### src/rtl/e_elev_pkg.sv
// Shared elevator types: controller state encoding, floor-count default and
// one-hot floor mask helpers used by the trip scheduler.
package e_elev_pkg;

  localparam int NFLOORS_DEF = 4;
  localparam int FLR_MAX     = 32;

  typedef logic [FLR_MAX-1:0] flr_vec_t;

  typedef enum logic [1:0] {
    IDLE   = 2'd0,
    MOVING = 2'd1,
    DWELL  = 2'd2
  } state_t;

  // Floors strictly above the one-hot position.
  function automatic flr_vec_t above_mask(input flr_vec_t onehot);
    return ~((onehot << 1) - flr_vec_t'(1));
  endfunction

  // Floors strictly below the one-hot position.
  function automatic flr_vec_t below_mask(input flr_vec_t onehot);
    return onehot - flr_vec_t'(1);
  endfunction

endpackage

### src/rtl/e_down_counter.sv
// Loadable down-counter that holds at zero; load wins over decrement.
// zero is a pure decode of the registered count.
module e_down_counter #(
  parameter int W = 4
) (
  input  logic         clk,
  input  logic         rst,
  input  logic         load,
  input  logic [W-1:0] load_val,
  input  logic         dec,
  output logic         zero
);

  logic [W-1:0] count;

  always_ff @(posedge clk or posedge rst) begin
    if (rst) begin
      count <= '0;
    end else if (load) begin
      count <= load_val;
    end else if (dec && !zero) begin
      count <= count - W'(1);
    end
  end

  assign zero = (count == '0);

endmodule

### src/rtl/e_trip_scheduler.sv
// Elevator car sequencer: latches requests, SCAN direction choice, travel and
// door-dwell timing, one-hot floor tracking; motor/door outputs decode registered state.
module e_trip_scheduler
  import e_elev_pkg::*;
#(
  parameter int NFLOORS    = NFLOORS_DEF,
  parameter int TRAVEL_CYC = 8,
  parameter int DOOR_CYC   = 16
) (
  input  logic               clk,
  input  logic               rst,
  input  logic [NFLOORS-1:0] req,
  output logic [NFLOORS-1:0] cur_flr,
  output logic [NFLOORS-1:0] pending,
  output logic               dir,
  output logic               m_up,
  output logic               m_dn,
  output logic               door_open,
  output logic               arrive,
  output logic               busy
);

  localparam int CMAX = (TRAVEL_CYC > DOOR_CYC) ? TRAVEL_CYC : DOOR_CYC;
  localparam int CW   = (CMAX > 1) ? $clog2(CMAX) : 1;

  state_t             state, state_nxt;
  logic [NFLOORS-1:0] eff, above, below, ahead, behind, nxt_flr, clr, lat;
  logic               here_hit, next_hit, dir_nxt, step;
  logic               trv_load, trv_zero, dwl_load, dwl_zero;

  assign eff      = pending | req;
  assign above    = NFLOORS'(above_mask(flr_vec_t'(cur_flr)));
  assign below    = NFLOORS'(below_mask(flr_vec_t'(cur_flr)));
  assign ahead    = eff & (dir ? above : below);
  assign behind   = eff & (dir ? below : above);
  assign nxt_flr  = dir ? (cur_flr << 1) : (cur_flr >> 1);
  assign here_hit = |(eff & cur_flr);
  assign next_hit = |(eff & nxt_flr);

  always_ff @(posedge clk or posedge rst) begin
    if (rst) state <= IDLE;
    else     state <= state_nxt;
  end

  always_comb begin
    state_nxt = state;
    dir_nxt   = dir;
    trv_load  = 1'b0;
    dwl_load  = 1'b0;
    step      = 1'b0;
    clr       = '0;
    case (state)
      IDLE: begin
        if (here_hit) begin
          state_nxt = DWELL;
          dwl_load  = 1'b1;
          clr       = cur_flr;
        end else if (|eff) begin
          state_nxt = MOVING;
          trv_load  = 1'b1;
          dir_nxt   = (|ahead) ? dir : ~dir;
        end
      end
      MOVING: begin
        if (trv_zero) begin
          step = 1'b1;
          if (next_hit) begin
            state_nxt = DWELL;
            dwl_load  = 1'b1;
            clr       = nxt_flr;
          end else begin
            trv_load = 1'b1;
          end
        end
      end
      DWELL: begin
        // A call at the current floor holds the door rather than queueing.
        if (|(req & cur_flr)) begin
          dwl_load = 1'b1;
        end else if (dwl_zero) begin
          if (|ahead) begin
            state_nxt = MOVING;
            trv_load  = 1'b1;
          end else if (|behind) begin
            state_nxt = MOVING;
            trv_load  = 1'b1;
            dir_nxt   = ~dir;
          end else begin
            state_nxt = IDLE;
          end
        end
      end
      default: state_nxt = IDLE;
    endcase
  end

  always_comb begin
    m_up      = (state == MOVING) &&  dir;
    m_dn      = (state == MOVING) && !dir;
    door_open = (state == DWELL);
    busy      = (state != IDLE);
  end

  assign lat = (state == DWELL) ? (req & ~cur_flr) : req;

  always_ff @(posedge clk or posedge rst) begin
    if (rst) begin
      cur_flr <= NFLOORS'(1);
      pending <= '0;
      dir     <= 1'b1;
      arrive  <= 1'b0;
    end else begin
      cur_flr <= step ? nxt_flr : cur_flr;
      pending <= (pending | lat) & ~clr;
      dir     <= dir_nxt;
      arrive  <= step;
    end
  end

  e_down_counter #(.W(CW)) u_travel (
    .clk      (clk),
    .rst      (rst),
    .load     (trv_load),
    .load_val (CW'(TRAVEL_CYC - 1)),
    .dec      (state == MOVING),
    .zero     (trv_zero)
  );

  e_down_counter #(.W(CW)) u_dwell (
    .clk      (clk),
    .rst      (rst),
    .load     (dwl_load),
    .load_val (CW'(DOOR_CYC - 1)),
    .dec      (state == DWELL),
    .zero     (dwl_zero)
  );

endmodule

### config.mk
export PLATFORM = ihp-sg13g2
export DESIGN_NAME = e_trip_scheduler
export DESIGN_NICKNAME = d
export VERILOG_FILES = /design/src/rtl/e_elev_pkg.sv /design/src/rtl/e_down_counter.sv /design/src/rtl/e_trip_scheduler.sv
export SDC_FILE = /design/constraint.sdc
export NUM_CORES = 1
export LEC_CHECK = 0
export BUFFER_PORTS_ARGS = -buffer_cell sg13g2_buf_2
export CAP_MARGIN = 0
export CORE_AREA = 20 20 96 155
export DETAILED_ROUTE_END_ITERATION = 10
export DIE_AREA = 0 0 116 175
export GPL_ROUTABILITY_DRIVEN = 0
export SLEW_MARGIN = 20
export SYNTH_ARGS = -nofsm -noshare
export SYNTH_HDL_FRONTEND = slang
export SYNTH_SLANG_ARGS = --single-unit
### constraint.sdc
create_clock -name clk -period 2.1 [get_ports clk]
set_input_delay 0.315 -clock clk [delete_from_list [all_inputs] [get_ports clk]]
set_output_delay 0.315 -clock clk [all_outputs]
set_load 0.02 [all_outputs]
======== Word level (Yosys, flattened, before mapping) ========
Cells that the tools add are included.
operators by class
  bitwise operators ....................... 13
  eq/ne operators ......................... 12
  reduce and logical (&&, ||, !) cells .... 22
  mux-type cells .......................... 45
  add/sub/neg operators ................... 4
operators by type and width
  operator               count
  $mux W4                11
  $and A4 B4 Y4          7
  $reduce_or A4 Y1       6
  $mux W1                23
  $ne A2 B2 Y1 const B   9
  $sub A4 B1 Y4 const B  4
  $mux W2                6
  $not A4 Y4             3
  $logic_not A4 Y1       2
  $or A4 B4 Y4           2
  $pmux W4 S2            1
  $reduce_and A8 Y1      1
  $reduce_bool A2 Y1     4
  $pmux W1 S3            2
  $pmux W2 S3            1
  $reduce_and A5 Y1      1
  $logic_and A1 B1 Y1    4
  $logic_not A1 Y1       3
  $ne A3 B3 Y1 const B   1
  $eq A2 B1 Y1 const B   1
  $eq A2 B2 Y1 const B   1
  $logic_not A2 Y1       1
  $pmux W1 S2            1
  $not A1 Y1             1
word-level totals
  output and inout bits ................... 14
  flip-flop bits (word level) ............. 20
  word-level logic and storage cells ...... 103

======== Logic depth before layout (Yosys ltp) ========
Gate-level depths: netlist of the first run.
  word-level depth ........................ 11
  gate-level depth with buffers ........... 8
  mapped depth without buffers ............ 6

======== Hierarchy ========
Synthesis of the first run repeated with hierarchy kept, for this count alone.
unflattened totals
  cell total of the unflattened synthesis .. 182
  area total of the unflattened synthesis .. 2639.8 sq um
modules (own cells, without submodules)
  module            times used  cells each  area an instance (sq um)
  e_trip_scheduler  1           128         1808.8
  e_down_counter    2           27          415.5

======== Worst setup path after synthesis of the first run ========
No wires, ideal clock.
  path type ............................... reg-to-reg
  start point ............................. register cur_flr[1]
  end point ............................... register u_travel.count[3]
  arrival time ............................ 1.110 ns
  required time ........................... 1.980 ns
  stages on the path, launching flop included .. 8
  setup time .............................. 0.120 ns
  buffers on the path ..................... 1
  path slack .............................. 0.870 ns
  clock period less this slack ............ 1.230 ns
  path through ............................ dfrbpq_1 -> buf_8 -> nand2b_1 -> nand3_1 -> a221oi_1 -> nor2b_1 -> a21o_2 -> and4_1
between the ends
  word-level cells in the longest chain between the ends .. 11
  elaborated cells on any way between the ends .. 26
  those cells by class .................... add/sub (2); mux (12); bitwise (6); reduce/logical (6)
ends and longest elaborated chain
  item                                           line                     source
  from (decl)                                    e_trip_scheduler.sv:13   output logic [NFLOORS-1:0] cur_flr,
  from (signal assigned)                         e_trip_scheduler.sv:113  cur_flr <= step ? nxt_flr : cur_flr;
  $sub A4 B1 Y4                                  e_elev_pkg.sv:18         return ~((onehot << 1) - flr_vec_t'(1));
  $not A4 Y4                                     e_elev_pkg.sv:18
  $mux W4                                        e_trip_scheduler.sv:35   assign behind = eff & (dir ? below : above);
  $and A4 B4 Y4                                  e_trip_scheduler.sv:35
  $reduce_or A4 Y1                               e_trip_scheduler.sv:84   end else if (|behind) begin
  $mux W1                                        e_trip_scheduler.sv:84
  $mux W1                                        e_trip_scheduler.sv:81   if (|ahead) begin
  $mux W1                                        e_trip_scheduler.sv:80   end else if (dwl_zero) begin
  $mux W1                                        e_trip_scheduler.sv:78   if (|(req & cur_flr)) begin
  $pmux W1 S3 (*)                                e_trip_scheduler.sv:52   case (state)
  $mux W4 or $reduce_bool A2 Y1 (tied branches)  --
  to (signal assigned)                           e_down_counter.sv:20     count <= load_val;
  to (signal assigned)                           e_down_counter.sv:22     count <= count - W'(1);
  to (decl)                                      e_down_counter.sv:14     logic [W-1:0] count;
Mark *: on every way between the ends. The rest lies on a longest branch, timed or not.
A chain may end at the register's enable or synchronous reset.

======== Worst setup path in the final report of the first run ========
  start point ............................. register cur_flr[2]
  end point ............................... register u_travel.count[3]
Same word-level chain as after synthesis.

==> results.py, run 1 <==
metrics = {
    "grt": {
        "grt_pass1_wl_um": 7700,
        "antenna_found_initial": 0,
        "grt_pass1_vias": 1179,
        "track_usage": 0.0345,
        "grt_overflow": 0,
        "grt_max_degree": 9,
    },
    "synth": {
        "syn_avg_cell_area_sq_um": 15.0,
        "synth-main-ff-cell": "dfrbpq_1",
        "synth_simple_gate_area_frac": 0.296,
        "synth_comb_area_leader": "simple AND/OR/NAND/NOR gates",
        "muxShareOfSynthArea": 0.0225,
        "synth.distinct_cells": 32,
        "ys_warn_count": 1,
        "ys_ff_latch": 20,
        "synth_cells": 161,
        "ys_seq_area_frac": 0.405,
        "synth-xor-area-share": 0.0180,
        "synth_compound_area_frac": 0.174,
        "synth_area_sq_um": 2420,
        "synth_nets": 167,
    },
    "floorplan": {
        "initial_core_util": 0.241,
        "taps": 0,
        "dieWidth_um": 116,
        "rows": 35,
        "core_region_area_sq_um": 10000,
        "die_area_sq_um": 20300,
        "die_y_um": 175,
        "pin_count": 20,
    },
    "cts": {
        "cts.repair.resized": 0,
        "cts_tree": "built",
        "clock_sinks": 20,
        "clock_path_buffers": 2,
        "path_clk_slew_ns": 0.04,
        "ctsHoldBuffers": 0,
        "cts_setup_buffers": 0,
        "clock_latency_ns": 0.19,
        "cts-root-buf": "buf_4",
        "htreeDepth": 2,
        "cts_buffers": 5,
    },
    "detailed_routing": {
        "avgRoutedWirePerCell_um": 26.1,
        "drc": 0,
        "via_count": 1228,
        "final_antenna_net_count": 0,
        "dr.pass1.iters": 4,
        "wl_metal3_um": 1790,
        "viasPerCell": 6.57,
        "drtIter0Drc": 53,
        "wl_um": 4880,
        "metal4WireLength_um": 348,
        "wl_metal2_um": 2740,
    },
    "power": {
        "p_sw_uw": 335,
        "seq_power_share": 0.559,
        "power.density_nw_per_um2": 452,
        "pwr-share-comb": 0.294,
        "leakage_uw": 0.471,
        "power.total_uw": 1170,
        "power.share.clock": 0.148,
        "switching_share": 0.286,
        "irDropWorstVdd_mv": 2.26,
        "p_int_uw": 833,
    },
    "critical_path": {
        "worstSetupPathType": "flip-flop to flip-flop",
        "crit_top_cell": "a21oi_1",
        "critPathMaxFanout": 8,
        "crit_chain": "buf_1 -> inv_1 -> a21oi_1 -> a21oi_1 -> a221oi_1 -> a21o_2 -> and4_1",
        "end_kind": "flip-flop",
        "cp_slowest_cell": "a221oi_1",
        "cp.required_ns": 2.17,
        "cp.arrival_ns": 1.45,
        "cpPeakStageDelay_ns": 0.22,
        "worst_setup_path_start_kind": "flip-flop",
    },
    "outcome": {
        "status": "finished, final reports clean",
    },
    "timing": {
        "whs_ns": 0.311,
        "setup_viol": 0,
        "min_period_over_period": 0.656,
        "totalNegativeSetupSlack_ns": 0,
        "drv_fanout": 0,
        "rsz0062_at_grt": "false",
        "slew_violations": 0,
        "hold_violations": 0,
        "fin_crit_ns": 1.38,
        "worst_slew_pin_slew_ns": 0.227,
        "max_freq_mhz": 726,
        "maxSlewHeadroom": 0.910,
        "skew_ns": 0.00332,
    },
    "cells_and_area": {
        "n_antenna_cell": 0,
        "syn_to_final_growth_pct": 6.74,
        "final_util": 0.258,
        "final_cells": 187,
        "nNetsFinal": 195,
        "layout_commonest_cell": "dfrbpq_1",
        "drive_gt1_frac": 0.150,
        "layout_common_cells": "20 x dfrbpq_1, 19 x buf_2, 18 x o21ai_1",
    },
    "job": {
        "drv_cap": 0,
    },
    "placement": {
        "numPortBuffers": 19,
        "dp_cells": 182,
        "hpwl_um": 4060,
    },
    "worst_hold_path": {
        "hp-class": "flip-flop to flip-flop",
    },
}
Yosys cell counts, types with 3 or more instances:
library cell / count / area [sq um]
nor3_1: 7 / 63.5
nor2b_1: 5 / 45.4
buf_8: 3 / 70.8
a221oi_1: 8 / 116
nor2_1: 12 / 87.1
inv_1: 8 / 43.5
nand3_1: 6 / 54.4
nand2b_1: 10 / 90.7
nand3b_1: 7 / 88.9
a22oi_1: 4 / 43.4
mux2_1: 3 / 54.4
nand2_1: 13 / 94.3
a21oi_1: 8 / 72.6
dfrbpq_1: 20 / 980
or2_1: 7 / 63.5
o21ai_1: 18 / 163
power by group through the flow:
stage | clock [uW] | combinational, uW | sequential [uW]
after CTS | 176 | 345 | 652
final | 173 | 343 | 653
after global placement | 0 | 342 | 656
after global routing | 192 | 384 | 662
after detailed placement | 0 | 344 | 658
after floorplan | 0 | 308 | 646
critical path: cells and delay by family (launching register included):
family	cells	cell delay, ns
AO/OA/AOI/OAI	4	0.59
buffers and inverters	2	0.30
flip-flops	1	0.21
AND/OR/NAND/NOR	1	0.15
through the flow:
step	setup WS [ns]	area, sq um
2_1_floorplan	0.870	2420
3_3_place_gp	0.739	2510
3_5_place_dp	0.694	2510
4_1_cts	0.727	2590
5_1_grt	0.562	2590
6_report	0.723	2590
layout make-up:
class / count / area (sq um)
flip-flops and latches: 20 / 980
fillers: 719 / 7450
multi-input cells: 124 / 1240
inverters: 9 / 50.8
clock buffers: 5 / 72.6
repair buffers: 29 / 245
per-layer routing:
metal | vias to the layer above | GRT usage | part of all wire
Metal1 | 639 | - | -
Metal2 | 550 | 0.103 | 0.56
Metal3 | 39 | 0.0433 | 0.37
Metal4 | 0 | 0 | 0.071
Metal5 | - | 0 | 0
registers in the layout, summed over array words and instances, names as in the netlist:
register / cells
dir: 1
pending: 4
arrive: 1
u_travel.count: 4
state: 2
cur_flr: 4
u_dwell.count: 4
logic make-up after synthesis:
group / Yosys count
muxes: 3
DFF: 20
and+or+nand+nor: 78
buffers and inverters: 17
xor gates and xnor gates: 3
AOI/OAI and AO/OA: 40
worst paths after layout:
path / start / to / slack, ns / cells after the start
worst max-delay path: cur_flr[2] / u_travel.count[3] / 0.72 / 7
worst min-delay path: state[0] / state[1] / 0.31 / 1
worst max register to register: cur_flr[2] / u_travel.count[3] / 0.72 / 7
worst min register to register: state[0] / state[1] / 0.31 / 1
max in group asynchronous: rst / cur_flr[0] / 1.36 / 3
min in group asynchronous: rst / u_dwell.count[2] / 0.44 / 2
Power figures use the tool's default switching activity.
==> inputs of run 2 (changes only) <==
ABC_AREA = 1   (was not set)
CORE_AREA = 20 20 95 153   (was 20 20 96 155)
DIE_AREA = 0 0 115 173   (was 0 0 116 175)
clock period = 1.2 ns   (was 2.1 ns; I/O delays follow)
==> run 2 against run 1 <==
Hold slack lost 0.084 ns. Sequential power grew 34%. Final cell count rose by 24%. Setup slack got worse by 0.68 ns.
==> results.py, run 2 <==
metrics = {
    "critical_path": {
        "crit_top_cell": "nand2_2",
        "cp.buffers_inverters": 1,
        "cp.required_ns": 1.27,
        "critPathMaxFanout": 6,
        "cpPeakStageDelay_ns": 0.24,
        "crit_family": "simple AND/OR/NAND/NOR gates",
        "end_kind": "flip-flop",
        "cp.arrival_ns": 1.23,
        "crit_chain": "xnor2_1 -> nand2_1 -> a21oi_2 -> nand2_2 -> nor2_2 -> nand2_2 -> nand3_1 -> buf_4 -> nand2_2 -> nor2b_2",
        "worst_setup_path_start_kind": "flip-flop",
        "cp_slowest_cell": "dfrbpq_2",
        "worstSetupPathType": "flip-flop to flip-flop",
    },
    "synth": {
        "synth_area_sq_um": 2370,
        "ys_ff_latch": 20,
        "synth_top_area_frac": 0.413,
        "synth_common_cells": "36 x nand2_1, 23 x nor2_1, 21 x inv_1",
        "synth_top_area_cell": "dfrbpq_1",
        "synth_nets": 185,
        "ys_warn_count": 1,
        "synth.most_common_cell": "nand2_1",
        "syn_avg_cell_area_sq_um": 13.3,
        "synth-main-ff-cell": "dfrbpq_1",
        "synth_cells": 179,
        "synth_area_leaders": "dfrbpq_1 41%, nand2_1 11%, nor2_1 7.0%",
        "ys_seq_area_frac": 0.413,
        "synth.distinct_cells": 25,
    },
    "grt": {
        "antenna_found_initial": 0,
        "grt_overflow": 0,
        "grt_pass1_vias": 1314,
        "grt_pass1_wl_um": 8390,
        "track_usage": 0.0397,
        "grt_max_degree": 9,
    },
    "detailed_routing": {
        "drc": 0,
        "final_antenna_net_count": 0,
        "drtIter0Drc": 102,
        "via_count": 1353,
        "wl_um": 5450,
        "dr.pass1.iters": 4,
        "viasPerCell": 5.86,
        "avgRoutedWirePerCell_um": 23.6,
    },
    "timing": {
        "drv_fanout": 0,
        "maxSlewHeadroom": 0.897,
        "setup_viol": 0,
        "slew_violations": 0,
        "skew_ns": 0.00356,
        "min_period_over_period": 0.968,
        "max_freq_mhz": 861,
        "hold_violations": 0,
        "rsz0062_at_grt": "true",
        "setup_slack_ns": 0.0383,
        "worst_slew_pin_slew_ns": 0.258,
        "fin_crit_ns": 1.16,
    },
    "cells_and_area": {
        "multi_input_area_sq_um": 1240,
        "final_cells": 231,
        "n_antenna_cell": 0,
        "drive_gt1_frac": 0.320,
        "n_fill_cell": 682,
        "finalInstanceArea_sq_um": 2890,
        "nNetsFinal": 239,
        "seq_area_sq_um": 987,
        "layout_commonest_cell": "nand2_1",
        "layout_common_cells": "34 x nand2_1, 26 x buf_2, 20 x buf_1",
        "syn_to_final_growth_pct": 21.8,
        "final_util": 0.302,
    },
    "power": {
        "power.total_uw": 1260,
        "seq_power_share": 0.697,
        "switching_share": 0.162,
        "power.density_nw_per_um2": 434,
        "p_int_uw": 1050,
        "power.share.clock": 0.246,
        "pwr-share-comb": 0.057,
        "irDropWorstVdd_mv": 10.8,
        "p_sw_uw": 203,
        "leakage_uw": 0.423,
    },
    "floorplan": {
        "rows": 34,
        "dieWidth_um": 115,
        "initial_core_util": 0.248,
        "die_y_um": 173,
        "taps": 0,
        "pin_count": 20,
        "die_area_sq_um": 19900,
        "core_region_area_sq_um": 9560,
    },
    "cts": {
        "ctsHoldBuffers": 0,
        "cts_buffers": 5,
        "cts_tree": "built",
        "path_clk_slew_ns": 0.04,
        "clock_path_buffers": 2,
        "htreeDepth": 2,
        "cts-root-buf": "buf_4",
        "clock_latency_ns": 0.19,
        "clock_sinks": 20,
    },
    "placement": {
        "numPortBuffers": 19,
        "hpwl_um": 4400,
        "dpl_worst_slack_ns": -0.0654,
        "dp_cells": 221,
        "placed_cell_area_sq_um": 2710,
    },
    "outcome": {
        "status": "finished, final reports clean",
    },
    "worst_hold_path": {
        "hp-class": "input pin to flip-flop",
    },
    "job": {
        "drv_cap": 0,
    },
}
==> run 2: cell count changes after synthesis, moves of 5 or more <==
cell | previous run | this run
nor2_1 | 12 | 23
inv_1 | 8 | 21
o21ai_1 | 18 | 12
or2_1 | 7 | 0
nand2b_1 | 10 | 5
nor2_2 | 1 | 7
nand2_1 | 13 | 36
nand3_1 | 6 | 11
nand2_2 | 0 | 6
nand3b_1 | 7 | 0
==> run 2: tightest hold or removal path, cell delays in order <==
cell      delay [ns]
buf_2           0.06
nor2_2          0.04
a221oi_1        0.06
==> run 2: path summary, 6_finish.rpt <==
check,start,slack [ns],to,cells after the start
max,cur_flr[0],0.04,u_travel.count[3],10
min,req[1],0.23,pending[1],3
max reg2reg,cur_flr[0],0.04,u_travel.count[3],10
min reg2reg,u_dwell.count[3],0.34,u_dwell.count[3],2
max in group asynchronous,rst,0.69,pending[0],3
min in group asynchronous,rst,0.29,u_dwell.count[0],2
==> run 2: final cells by class <==
| cell class | instances | share of cell area |
|---|---|---|
| sequential | 20 | 0.341 |
| timing repair buffer | 49 | 0.150 |
| inverter | 26 | 0.0559 |
| clock buffer | 5 | 0.0251 |
| multi-input combinational | 131 | 0.427 |
==> run 2: power by group through the flow <==
stage	Clock (uW)	Combinational [uW]	Sequential (uW)
after floorplan	0	43.9	883
after global routing	344	80.6	875
after detailed placement	0	68.9	884
final	309	71.6	875
after CTS	321	69.4	873
after global placement	0	68.2	883
==> run 2: what timing repair did <==
| item | in CTS | in global routing |
|---|---|---|
| resized for setup | 1 | 18 |
| setup endpoints to repair | 6 | 11 |
| gates cloned | 0 | 0 |
| setup buffers | 1 | 5 |
| pin swaps | 1 | 12 |
==> run 2: routing by layer <==
layer,wire length (um),track usage,up-vias
Metal1,-,-,695
Metal2,3250,0.113,603
Metal3,1880,0.0516,55
Metal4,311,0,0
Metal5,0,0,-
==> run 2: kinds of logic after synthesis <==
group	Yosys count	synth area share
flip-flops	20	0.413
buffers and inverters	28	0.0849
XOR/XNOR	6	0.0367
AND/OR/NAND/NOR	100	0.357
AO/OA/AOI/OAI	25	0.108
==> run 2: metrics by stage <==
stage | hold WS (ns) | setup TNS, ns
finish | 0.227 | 0
global route | 0.227 | -0.102
CTS | 0.218 | 0
detailed placement | 0.334 | -0.298
global placement | 0.309 | -0.249
floorplan | 0.299 | 0
